==> src/rtl/bday_scan_display_if.sv <==
// Digit-stream input and multiplexed seven-segment display bundle for bday_scan_display.
interface bday_scan_display_if;
    logic [3:0] digit_in;
    logic       digit_valid;
    logic       clear;
    logic [3:0] an;
    logic [6:0] seg;
    logic [2:0] fill;
    logic       full;

    modport master (
        output digit_in, digit_valid, clear,
        input  an, seg, fill, full
    );

    modport slave (
        input  digit_in, digit_valid, clear,
        output an, seg, fill, full
    );
endinterface

==> src/rtl/bday_scan_display.sv <==
// 4-entry digit shift buffer driving a scanned, common-anode 4-digit seven-segment display.
// Positions that have not been loaded are shown blank.
module bday_scan_display #(
    parameter int unsigned SCAN_DIV = 4
) (
    input  logic                 CLK,
    input  logic                 RST,
    bday_scan_display_if.slave   io_bus
);
    localparam int unsigned DIV_W  = 16;
    localparam int unsigned DIG_W  = 4;
    localparam int unsigned SEG_W  = 7;
    localparam int unsigned NPOS   = 4;
    localparam int unsigned FILL_W = 3;

    localparam logic [SEG_W-1:0] SEG_BLANK = 7'h7F;
    localparam logic [SEG_W-1:0] SEG_DASH  = 7'h3F;

    logic [DIG_W-1:0]  r_buf [NPOS];
    logic [NPOS-1:0]   r_vld;
    logic [FILL_W-1:0] r_fill;
    logic              r_full;
    logic [DIV_W-1:0]  r_div;
    logic [1:0]        r_sidx;
    logic [NPOS-1:0]   r_an;
    logic [SEG_W-1:0]  r_seg;

    logic              w_div_wrap;
    logic              w_load;
    logic [NPOS-1:0]   w_vld_nxt;
    logic [FILL_W-1:0] w_fill_nxt;
    logic [DIG_W-1:0]  w_dig;
    logic [SEG_W-1:0]  w_seg_nxt;
    logic [NPOS-1:0]   w_an_nxt;

    // Buffer occupancy: clear wins over history, a same-cycle load lands in entry 0.
    always_comb begin
        w_div_wrap = (r_div == DIV_W'(SCAN_DIV - 1));
        w_load     = io_bus.digit_valid;
        w_vld_nxt  = r_vld;
        w_fill_nxt = r_fill;
        if (io_bus.clear) begin
            w_vld_nxt  = {3'b000, w_load};
            w_fill_nxt = w_load ? FILL_W'(1) : FILL_W'(0);
        end else if (w_load) begin
            w_vld_nxt  = {r_vld[NPOS-2:0], 1'b1};
            w_fill_nxt = (r_fill == FILL_W'(NPOS)) ? r_fill : r_fill + FILL_W'(1);
        end
    end

    // Display decode of the currently scanned entry.
    always_comb begin
        w_dig     = r_buf[r_sidx];
        w_an_nxt  = ~(4'b0001 << r_sidx);
        w_seg_nxt = SEG_BLANK;
        if (r_vld[r_sidx]) begin
            case (w_dig)
                4'd0:    w_seg_nxt = 7'h40;
                4'd1:    w_seg_nxt = 7'h79;
                4'd2:    w_seg_nxt = 7'h24;
                4'd3:    w_seg_nxt = 7'h30;
                4'd4:    w_seg_nxt = 7'h19;
                4'd5:    w_seg_nxt = 7'h12;
                4'd6:    w_seg_nxt = 7'h02;
                4'd7:    w_seg_nxt = 7'h78;
                4'd8:    w_seg_nxt = 7'h00;
                4'd9:    w_seg_nxt = 7'h10;
                default: w_seg_nxt = SEG_DASH;
            endcase
        end
    end

    always_ff @(posedge CLK) begin
        if (RST) begin
            for (int i = 0; i < NPOS; i++) r_buf[i] <= '0;
            r_vld  <= '0;
            r_fill <= '0;
            r_full <= 1'b0;
            r_div  <= '0;
            r_sidx <= '0;
            r_an   <= '1;
            r_seg  <= SEG_BLANK;
        end else begin
            r_div <= w_div_wrap ? '0 : r_div + DIV_W'(1);
            if (w_div_wrap) r_sidx <= r_sidx + 2'd1;
            if (w_load) begin
                r_buf[0] <= io_bus.digit_in;
                for (int i = 1; i < NPOS; i++) r_buf[i] <= r_buf[i-1];
            end
            r_vld  <= w_vld_nxt;
            r_fill <= w_fill_nxt;
            r_full <= (w_fill_nxt == FILL_W'(NPOS));
            r_an   <= w_an_nxt;
            r_seg  <= w_seg_nxt;
        end
    end

    assign io_bus.an   = r_an;
    assign io_bus.seg  = r_seg;
    assign io_bus.fill = r_fill;
    assign io_bus.full = r_full;
endmodule

==> src/flat_wrapper.sv <==
// flat-port wrapper written by rule: the top's interface ports become plain ports
module bday_scan_display_flat 
#(
    parameter int unsigned SCAN_DIV = 4
)
  (CLK, RST, io_bus_digit_in, io_bus_digit_valid, io_bus_clear, io_bus_an, io_bus_seg, io_bus_fill, io_bus_full);
  bday_scan_display_if io_bus_i ();
  input  logic CLK;
  input  logic RST;
  input wire logic [$bits(io_bus_i.digit_in)-1:0] io_bus_digit_in;
  input wire logic [$bits(io_bus_i.digit_valid)-1:0] io_bus_digit_valid;
  input wire logic [$bits(io_bus_i.clear)-1:0] io_bus_clear;
  output wire logic [$bits(io_bus_i.an)-1:0] io_bus_an;
  output wire logic [$bits(io_bus_i.seg)-1:0] io_bus_seg;
  output wire logic [$bits(io_bus_i.fill)-1:0] io_bus_fill;
  output wire logic [$bits(io_bus_i.full)-1:0] io_bus_full;
  assign io_bus_i.digit_in = io_bus_digit_in;
  assign io_bus_i.digit_valid = io_bus_digit_valid;
  assign io_bus_i.clear = io_bus_clear;
  assign io_bus_an = io_bus_i.an;
  assign io_bus_seg = io_bus_i.seg;
  assign io_bus_fill = io_bus_i.fill;
  assign io_bus_full = io_bus_i.full;
  bday_scan_display #(.SCAN_DIV(SCAN_DIV)) u_core (.CLK(CLK), .RST(RST), .io_bus(io_bus_i));
endmodule
==> config.mk <==
export PLATFORM = asap7
export DESIGN_NAME = bday_scan_display_flat
export DESIGN_NICKNAME = d
export VERILOG_FILES = /design/src/rtl/bday_scan_display_if.sv /design/src/rtl/bday_scan_display.sv /design/src/flat_wrapper.sv
export SDC_FILE = /design/constraint.sdc
export NUM_CORES = 1
export LEC_CHECK = 0
export BUFFER_PORTS_ARGS = -buffer_cell BUFx4_ASAP7_75t_R
export CORE_ASPECT_RATIO = 0.6
export CORE_UTILIZATION = 53
export CORNER = TC
export CTS_CLUSTER_SIZE = 16
export DETAILED_ROUTE_END_ITERATION = 8
export HOLD_SLACK_MARGIN = 5.0
export PLACE_DENSITY = 0.77
export REMOVE_ABC_BUFFERS = 1
export SLEW_MARGIN = 10
export SYNTH_ARGS = -nofsm -noshare
export SYNTH_HDL_FRONTEND = slang
export SYNTH_SLANG_ARGS = --single-unit
export TNS_END_PERCENT = 1
==> constraint.sdc <==
# times in ps, capacitances in fF
create_clock -name CLK -period 310 [get_ports CLK]
set_clock_uncertainty 5 [all_clocks]
set_input_delay 31 -clock CLK [delete_from_list [all_inputs] [get_ports CLK]]
set_output_delay 31 -clock CLK [all_outputs]
set_load 1 [all_outputs]
After elaboration in Yosys (flattened, before gate mapping)
Memories as Yosys holds them, arrays and structs flattened. A register that Yosys moved wholly into a read port is not among the register bits.
Index checks and enable logic that the tools add are counted.
{"block": "classes", "add_sub_neg": 3, "magnitude_cmp": 1, "n_eq_ne": 3, "shift": 1, "mux": 19, "bitwise": 6, "n_reduce_logical": 4}
{"operator": "16-bit by 1-bit adder with 16-bit output, second input constant", "n": 1}
{"operator": "16-bit by 2-bit equality test with 1-bit output, second input constant", "n": 1}
{"operator": "4-bit two-way mux", "n": 4}
{"operator": "1-bit two-way mux", "n": 9}
{"operator": "3-bit two-way mux", "n": 3}
{"operator": "3-bit equality test, second input constant", "n": 2}
{"operator": "2-bit OR reduction", "n": 3}
{"operator": "2-bit two-way mux", "n": 2}
{"operator": "4-bit inverter", "n": 1}
{"operator": "1-bit OR", "n": 4}
{"operator": "1-bit by 2-bit << shifter with 4-bit output, first input constant", "n": 1}
{"operator": "3-bit by 1-bit adder with 3-bit output, second input constant", "n": 1}
{"operator": "2-bit by 3-bit < comparator with 1-bit output, second input constant", "n": 1}
{"operator": "2-bit by 1-bit adder with 2-bit output, second input constant", "n": 1}
{"operator": "1-bit binary-select mux with 2-bit select", "n": 1}
{"operator": "2-bit nonzero test", "n": 1}
{"operator": "1-bit inverter", "n": 1}
{"block": "totals", "regBits": 30, "ram_bits": 16, "mem_bits_ro": 112, "out_inout_bits": 15, "word_cells": 46, "n_memories": 2}
{"name": "(no name shown)", "words": 16, "word_bits": 7, "read_ports": 1, "rd_ports_with_merged_regs": 1, "wr": 0, "line": "bday_scan_display.sv:57", "text": "case (w_dig)"}
{"name": "u_core.r_buf", "words": 4, "word_bits": 4, "read_ports": 4, "rd_ports_with_merged_regs": 1, "wr": 4, "line": "bday_scan_display.sv:19", "text": "logic [DIG_W-1:0] r_buf [NPOS];"}

Logic depth before layout (Yosys ltp)
Gate-level depths: netlist of the first run.
{"block": "depth", "word_depth": 5, "depth_mapped": 7, "depth_no_buf": 5}

Worst setup path before layout of the first run
OpenSTA, ideal clock, no wires.
{"block": "synth_path", "path_type": "flip-flop to flip-flop", "startpoint": "register u_core.r_div[0]", "endpoint": "register u_core.r_div[14]", "setup_ps": 14.9, "arrival_ps": 290.9, "required_time_ps": 290.1, "path_slack_ps": -0.8, "path_stages_with_launch": 6, "path_buffers": 0, "path_cell_list": "DFFHQNx1 > OR5x1 > OR4x1 > OR5x1 > XOR2x2 > AND2x4"}
{"block": "synth_via", "elab_chain_len": 2, "word_cells_on_any_way": 3}
{"item": "start, declared", "line": "bday_scan_display.sv:23", "text": "logic [DIV_W-1:0] r_div;"}
{"item": "start signal, assigned", "line": "bday_scan_display.sv:84", "text": "r_div <= w_div_wrap ? '0 : r_div + DIV_W'(1);"}
{"item": "branches (longest 2 deep; another with 16-bit by 1-bit adder with 16-bit output)"}
Several ways; the timed one is not identified.
A chain may end at the register's enable or synchronous reset.

Worst setup path in the final report of the first run
{"block": "layout_path", "startpoint": "register u_core.r_div[4]", "endpoint": "register u_core.r_div[14]"}
Same word-level chain as after synthesis.

==> flow_summary_export.csv, run 1 <==
group,metric,value,unit
run_status,run_status,"finished, final reports clean",
place,pre_cts_ws,15.6,ps
global_routing,grt_max_degree,31,
clock_tree,numClockSinks,55,
clock_tree,clk_pin_slew,46,ps
global_routing,grt_usage,0.0682,
global_routing,grt-ovfl-total,0,
logic_synthesis,synth_warnings,1,
setup_path,worst_path_most_repeated_cell,"OR5x1",
logic_synthesis,synthCells,266,
routing,drtIter0Drc,98,
setup_path,crit_chain,"OR5x1, OR4x1, OR5x1, XOR2x2, AND2x4",
job,cap_violations,0,
routing,antenna_left,0,
place,numPortBuffers,22,
timing,period_minus_slack,299,ps
timing,timing_hold_violations_final,0,
place,dp_hpwl,400,um
floorplan,dieArea,106,sq um
power_and_ir_drop,p_leak,0.0381,uW
floorplan,io_pins,23,
clock_tree,numCtsBuffers,5,
routing,detailroute.wirelength.m4,48,um
routing,drc_errors,0,
timing,slew_violations,0,
routing,firstDrtPassIters,2,
finish,fill_cells,332,
routing,dr_total_vias,2337,
setup_path,max_stage_delay,66,ps
setup_path,worstSetupPathType,"flip-flop to flip-flop",
timing,worst_pin_slew,109,ps
floorplan,initial_core_util,0.545,
finish,area_growth,14.5,%
finish,layout-drive-gt1-share,0.390,
global_routing,grt_pass1_wl,931,um
routing,wl_m2,268,um
timing,slew_headroom,0.659,
clock_tree,cts_tree,"done",
setup_path,critPathSlowestCell,"DFFHQNx1",
timing,fin_crit_sh,0.963,
clock_tree,htreeDepth,2,
finish,diodes,0,
timing,setup_violations,0,
clock_tree,post_cts_resized,0,
setup_path,cp-start-kind,"flip-flop",
timing,rsz0062_at_grt,"no",
setup_path,cp.arrival,346,ps
global_routing,grt_pass1_vias,2086,
routing,route.m3.wl,222,um
timing,fmax,3350,MHz
place,gp_congestion,0.510,
routing,postRouteWirelength,549,um
floorplan,fp.dieH,8.37,um
finish,layout_commonest_cell,"DFFHQNx1",
clock_tree,cts_max_path_buffers,2,
timing,fin_ws,11.3,ps
timing,holdWs,15.4,ps
hold_path,hp-class,"primary input to flip-flop",
power_and_ir_drop,ir_drop,0.00515,V
logic_synthesis,yosysUniqueCellTypes,29,
setup_path,end_kind,"flip-flop",
floorplan,die_w,12.6,um
finish,fin_util,0.624,
floorplan,core,65.7,sq um
logic_synthesis,syn_area_per_cell,0.135,sq um
setup_path,cp_max_fo,5,
place,dp.cells,336,
routing,avgRoutedWirePerCell,1.56,um
clock_tree,clock_latency,59,ps
finish,most-common-layout-cells,"DFFHQNx1 (55), INVx1 (34), NAND2x1 (32)",
finish,nNetsFinal,313,
routing,via_per_inst,6.66,
logic_synthesis,yosysSeqAreaShare,0.448,
logic_synthesis,ys_seq_elements,55,
setup_path,cp.required,358,ps
finish,fin_cells,351,
floorplan,rows,23,
clock_tree,cts_root_buf,"BUFx2",
logic_synthesis,synthesis.area,35.8,sq um
timing,totalNegativeSetupSlack,0,ps
power_and_ir_drop,powerDensity,9530,nW/um^2
==> power by group <==
group	switching (uW)	internal [uW]
sequential	7.13	221
combinational	30.7	35.0
clock	61.5	35.9
==> critical path: cells and delay by family (launching register included) <==
| family | cells | cell delay, ps |
|---|---|---|
| simple gates | 4 | 183 |
| xor+xnor | 1 | 38 |
| flops | 1 | 66 |
==> cell families (layout without fill, tap and decap cells) <==
logic type                 count (synthesis)  count (layout)  synth area share
buffers and inverters                     47              86            0.0680
adders and majority gates                  1               1           0.00366
DFF                                       55              55             0.448
AOI/OAI and AO/OA                         57              57             0.193
xor gates and xnor gates                   8               8            0.0358
and+or+nand+nor                           98              98             0.252
==> registers in the layout (all words and copies together) (netlist names), named ones only <==
name and count:
u_core.r_vld 4, u_core.io_bus.seg 7, u_core.io_bus.fill 3, u_core.r_buf 16, u_core.r_sidx 2, u_core.io_bus.full 1, u_core.io_bus.an 4, u_core.r_div 16
==> cells in the mapped netlist, drive strengths merged <==
master	instances	area [sq um]
AO221	1	0.146
AO21	6	0.525
OR2	7	0.612
DFFHQN	55	16.0
OR5	3	0.350
AND5	2	0.408
AO211	3	0.700
OAI22	1	0.146
OR3	12	1.05
OA21	6	0.612
AND3	13	1.14
BUF	12	0.889
AOI21	3	0.350
AND4	2	0.204
AOI211	2	0.350
MAJ	1	0.131
INV	35	1.55
OR4	3	0.306
NAND2	32	2.80
NOR2	10	0.875
AND2	14	1.28
XOR2	6	0.962
OAI21	8	0.933
XNOR2	2	0.321
OA211	27	3.15
==> what timing repair did <==
| action | CTS | global route |
|---|---|---|
| hold endpoints to repair | 6 | 0 |
| hold buffers | 8 | 0 |
| setup buffers | 0 | 0 |
==> metrics by stage <==
step | cell area [sq um] | power, uW
finish | 41.0 | 391
global placement | 39.7 | 300
floorplan | 34.9 | 283
global route | 41.0 | 402
detailed placement | 39.7 | 301
CTS | 41.0 | 393
==> worst paths after layout <==
path / cells past startpoint / to / slack, ps / from
max: 5 / u_core.r_div[14]$_SDFF_PP0_ / 11 / u_core.r_div[4]$_SDFF_PP0_
min: 4 / u_core.r_vld[0]$_SDFFE_PP0P_ / 15 / io_bus_clear
max reg2reg: 5 / u_core.r_div[14]$_SDFF_PP0_ / 11 / u_core.r_div[4]$_SDFF_PP0_
min reg2reg: 2 / u_core.r_div[4]$_SDFF_PP0_ / 63 / u_core.r_div[4]$_SDFF_PP0_
==> cell type report <==
class                   count  area [sq um]  area share
well taps                  46          1.34      0.0327
multi-input cells         164          17.4       0.423
inverters                  35          1.55      0.0377
clock buffers               7         0.685      0.0167
repair buffers             44          4.05      0.0988
flip-flops and latches     55          16.0       0.391
==> routing by layer <==
layer,part of all wire,up-vias,GRT usage
M1,-,970,-
M2,0.49,1236,0.181
M3,0.40,120,0.108
M4,0.087,11,0.0260
M5,0.018,0,0.0206
M6,0,0,0
M7,0,-,0
No activity file was read; power rests on OpenSTA's default activity.
==> inputs of run 2 (changes only) <==
Settings changed: CORE_ASPECT_RATIO 0.6 to unset, CORE_UTILIZATION 53 to 40, PLACE_DENSITY 0.77 to unset.
==> flow_summary_export.csv, run 2 (synthesis results as in run 1) <==
group,metric,value,unit
run_status,run_status,"finished, final reports clean",
floorplan,dieArea,131,sq um
place,dp.cells,359,
power_and_ir_drop,p_leak,0.0383,uW
finish,most-common-layout-cells,"DFFHQNx1 (55), INVx1 (34), NAND2x1 (32)",
power_and_ir_drop,ir_drop,0.00258,V
setup_path,path_buf_inv,0,
routing,antenna_left,0,
setup_path,path_delay_family,"simple AND/OR/NAND/NOR gates",
routing,drc_errors,0,
floorplan,initial_core_util,0.415,
routing,route.m3.wl,233,um
timing,fin_crit_sh,0.946,
setup_path,cp_max_fo,5,
setup_path,cp.arrival,342,ps
timing,worst_pin_slew,110,ps
finish,area_growth,16.7,%
routing,via_per_inst,5.88,
place,gp_congestion,0.521,
global_routing,grt_usage,0.0509,
clock_tree,htreeDepth,2,
global_routing,grt_pass1_wl,900,um
place,place_area,40.5,sq um
setup_path,worst_path_most_repeated_cell,"OR5x1",
floorplan,die_w,11.5,um
floorplan,fp.dieH,11.5,um
place,dp_hpwl,377,um
timing,holdWs,13.7,ps
clock_tree,cts_tree,"done",
clock_tree,numCtsBuffers,5,
floorplan,io_pins,23,
hold_path,hold_start,"io_bus_clear",
finish,design_area,41.8,sq um
hold_path,hp-class,"primary input to flip-flop",
timing,timing_hold_violations_final,0,
finish,fin_cells,375,
setup_path,end_kind,"flip-flop",
timing,setup_violations,0,
setup_path,crit_chain,"OR5x1, OR4x1, OR5x1, XOR2x2, AND2x4",
timing,fmax,3410,MHz
global_routing,grt_pass1_vias,2093,
global_routing,grt_max_degree,22,
finish,layout-drive-gt1-share,0.394,
setup_path,reg2reg_from,"u_core.r_div[4]$_SDFF_PP0_",
floorplan,core,86.3,sq um
clock_tree,post_cts_resized,0,
setup_path,cp-start-kind,"flip-flop",
place,numPortBuffers,22,
global_routing,grt-ovfl-total,0,
floorplan,rows,34,
power_and_ir_drop,p_total,396,uW
routing,avgRoutedWirePerCell,1.36,um
timing,slew_violations,0,
routing,detailroute.wirelength.m4,24,um
timing,slew_headroom,0.655,
timing,period_minus_slack,293,ps
routing,drtIter0Drc,79,
routing,wl_m2,236,um
finish,fin_util,0.485,
finish,diodes,0,
job,cap_violations,0,
power_and_ir_drop,powerDensity,9460,nW/um^2
timing,rsz0062_at_grt,"no",
clock_tree,numClockSinks,55,
clock_tree,cts_root_buf,"BUFx2",
clock_tree,clock_latency,58,ps
finish,nNetsFinal,314,
finish,layout_commonest_cell,"DFFHQNx1",
setup_path,crit_start,"u_core.r_div[4]$_SDFF_PP0_",
setup_path,cp.required,358,ps
clock_tree,clk_pin_slew,49,ps
routing,postRouteWirelength,509,um
setup_path,worstSetupPathType,"flip-flop to flip-flop",
routing,dr_total_vias,2206,
routing,firstDrtPassIters,2,
clock_tree,cts_max_path_buffers,2,
setup_path,max_stage_delay,67,ps
setup_path,critPathSlowestCell,"DFFHQNx1",
## run 2: tightest hold or removal path, stage by stage
cell and delay [ps]:
BUFx2 13, BUFx4 24, NOR2x1 9, OA21x2 23
## run 2: path summary, 6_finish.rpt
kind                                  end  slack [ps]  depth (start not counted)
max           u_core.r_div[14]$_SDFF_PP0_          17                          5
min          u_core.r_vld[0]$_SDFFE_PP0P_          14                          4
max reg2reg   u_core.r_div[14]$_SDFF_PP0_          17                          5
min reg2reg    u_core.r_div[4]$_SDFF_PP0_          62                          2
## run 2: final cells by class
type | count | area, sq um
Clock buffer | 7 | 0.685
Clock inverter | 1 | 0.0729
Fill cell | 464 | 44.4
Inverter | 35 | 1.55
Multi-Input combinational cell | 164 | 17.4
Sequential cell | 55 | 16.0
Tap cell | 68 | 1.98
Timing Repair Buffer | 45 | 4.14
## run 2: layer usage
layer,vias up,global-route usage,part of all wire
M1,973,-,-
M2,1158,0.120,0.46
M3,59,0.0959,0.46
M4,16,0.0165,0.047
M5,0,0.0168,0.029
M6,0,0,0
M7,-,0,0
## run 2: timing repair
action	CTS	global route
hold buffers	8	0
setup buffers	0	0
hold endpoints to repair	13	0
## run 2: power breakdown
part / switching (uW) / internal, uW
Combinational: 29.9 / 35.2
Clock: 65.6 / 37.3
Sequential: 7.05 / 221
Total: 103 / 293
## run 2: per-stage QoR
| stage | setup TNS, ps | setup WS [ps] |
|---|---|---|
| 6_report | 0 | 16.6 |
| 5_1_grt | 0 | 8.71 |
| 4_1_cts | 0 | 16.3 |
| 3_5_place_dp | 0 | 17.5 |
| 3_3_place_gp | 0 | 18.9 |
| 2_1_floorplan | -3.95 | -3.23 |
==> inputs of run 3 (changes only) <==
Settings changed: CORE_UTILIZATION 40 to 39.
==> flow_summary_export.csv, run 3 (synthesis results as in run 1) <==
group,metric,value,unit
setup_path,cp.arrival,342,ps
hold_path,hp-class,"primary input to flip-flop",
power_and_ir_drop,seqPwrFrac,0.544,
timing,setup_violations,0,
setup_path,cp.required,356,ps
global_routing,grt_pass1_vias,2110,
place,dp.cells,362,
finish,area_growth,18.4,%
power_and_ir_drop,combPwrFrac,0.157,
clock_tree,htreeDepth,2,
timing,period_minus_slack,296,ps
finish,layout-drive-gt1-share,0.396,
finish,diodes,0,
finish,layout_commonest_cell,"DFFHQNx1",
global_routing,grt-ovfl-total,0,
timing,totalNegativeSetupSlack,0,ps
setup_path,worst_path_most_repeated_cell,"OR5x1",
place,place_area,40.6,sq um
place,dp_hpwl,380,um
power_and_ir_drop,clkPwrFrac,0.299,
run_status,run_status,"finished, final reports clean",
setup_path,max_stage_delay,68,ps
job,cap_violations,0,
routing,avgRoutedWirePerCell,1.36,um
floorplan,io_pins,23,
global_routing,grt_usage,0.0495,
timing,fin_crit_sh,0.954,
setup_path,critPathSlowestCell,"DFFHQNx1",
routing,postRouteWirelength,513,um
finish,most-common-layout-cells,"DFFHQNx1 (55), INVx1 (34), NAND2x1 (32)",
finish,nNetsFinal,315,
routing,route.m3.wl,246,um
clock_tree,cts_root_buf,"BUFx2",
clock_tree,clock_latency,62,ps
setup_path,end_kind,"flip-flop",
power_and_ir_drop,swShare,0.261,
finish,design_area,42.4,sq um
timing,timing_hold_violations_final,0,
setup_path,crit_chain,"OR5x1, OR4x1, OR5x1, XOR2x2, AND2x4",
floorplan,fp.dieH,11.6,um
routing,drtIter0Drc,53,
power_and_ir_drop,netSwitchingPower,109,uW
place,numPortBuffers,22,
timing,fmax,3380,MHz
setup_path,cp_max_fo,4,
floorplan,rows,35,
routing,via_per_inst,5.96,
timing,slew_headroom,0.733,
floorplan,initial_core_util,0.397,
routing,drc_errors,0,
finish,fin_cells,378,
power_and_ir_drop,p_leak,0.0388,uW
floorplan,core,90.3,sq um
finish,fin_util,0.469,
routing,firstDrtPassIters,2,
clock_tree,numCtsBuffers,5,
setup_path,cp-start-kind,"flip-flop",
clock_tree,cts_setup_buffers,0,
floorplan,dieArea,134,sq um
timing,worst_pin_slew,85.3,ps
power_and_ir_drop,p_total,418,uW
global_routing,grt_max_degree,30,
clock_tree,numClockSinks,55,
clock_tree,clk_pin_slew,55,ps
routing,wl_m2,223,um
power_and_ir_drop,powerDensity,9860,nW/um^2
place,gp_congestion,0.492,
power_and_ir_drop,p_int,309,uW
routing,dr_total_vias,2251,
clock_tree,cts_max_path_buffers,2,
power_and_ir_drop,ir_drop,0.00245,V
setup_path,worstSetupPathType,"flip-flop to flip-flop",
floorplan,die_w,11.6,um
global_routing,grt_pass1_wl,886,um
routing,antenna_left,0,
timing,slew_violations,0,
routing,detailroute.wirelength.m4,30,um
timing,rsz0062_at_grt,"no",
clock_tree,cts_tree,"done",
## run 3: cell types whose count changed in the layout (fill, tap and decap cells not counted)
cell          delta
BUFx10           -1
BUFx24           +1
BUFx3            +1
BUFx4f           -1
CKINVDCx5p33     +1
## run 3: worst paths after layout
kind                                            startpoint  slack, ps  depth (start not counted)                            to
worst min register to register  u_core.r_div[4]$_SDFF_PP0_         62                          2    u_core.r_div[4]$_SDFF_PP0_
worst min-delay path                          io_bus_clear         10                          4  u_core.r_vld[0]$_SDFFE_PP0P_
worst max-delay path            u_core.r_div[4]$_SDFF_PP0_         14                          5   u_core.r_div[14]$_SDFF_PP0_
worst max register to register  u_core.r_div[4]$_SDFF_PP0_         14                          5   u_core.r_div[14]$_SDFF_PP0_
## run 3: worst max-delay path, delay by kind of cell, from the launching register on
family | cells | cell delay, ps
AND/OR/NAND/NOR | 4 | 175
flip-flops | 1 | 68
XOR/XNOR | 1 | 38
## run 3: timing repair
item,in CTS,in global routing
endpoints found under the hold margin,13,0
hold buffers,8,0
resized for setup,0,0
## run 3: layout make-up
type,count,area (sq um)
clock buffer,6,0.802
clock inverter,2,0.394
fill,476,47.9
inverter,35,1.55
multi-input combinational,164,17.4
sequential,55,16.0
tap,70,2.04
timing repair buffer,46,4.23
## run 3: layer usage
layer / GRT usage / part of all wire / vias up
M7: 0 / 0 / -
M6: 0 / 0 / 0
M5: 0.0163 / 0.027 / 0
M4: 0.0184 / 0.058 / 16
M3: 0.0987 / 0.48 / 62
M2: 0.108 / 0.43 / 1198
M1: - / - / 975
## run 3: stage by stage
step           hold WS, ps  setup WS (ps)
2_1_floorplan         20.7          -3.23
3_3_place_gp          52.1           24.8
3_5_place_dp          51.9           22.2
6_report              10.1           14.2
5_1_grt               6.25           9.24
4_1_cts               7.96           13.7
## run 3: power by group through the flow
| stage | registers, uW | logic [uW] | clock network, uW |
|---|---|---|---|
| final | 228 | 65.6 | 125 |
| after global placement | 237 | 64.1 | 0 |
| after floorplan | 238 | 44.5 | 0 |
| after global routing | 229 | 69.1 | 134 |
| after detailed placement | 237 | 64.2 | 0 |
| after CTS | 228 | 66.1 | 127 |
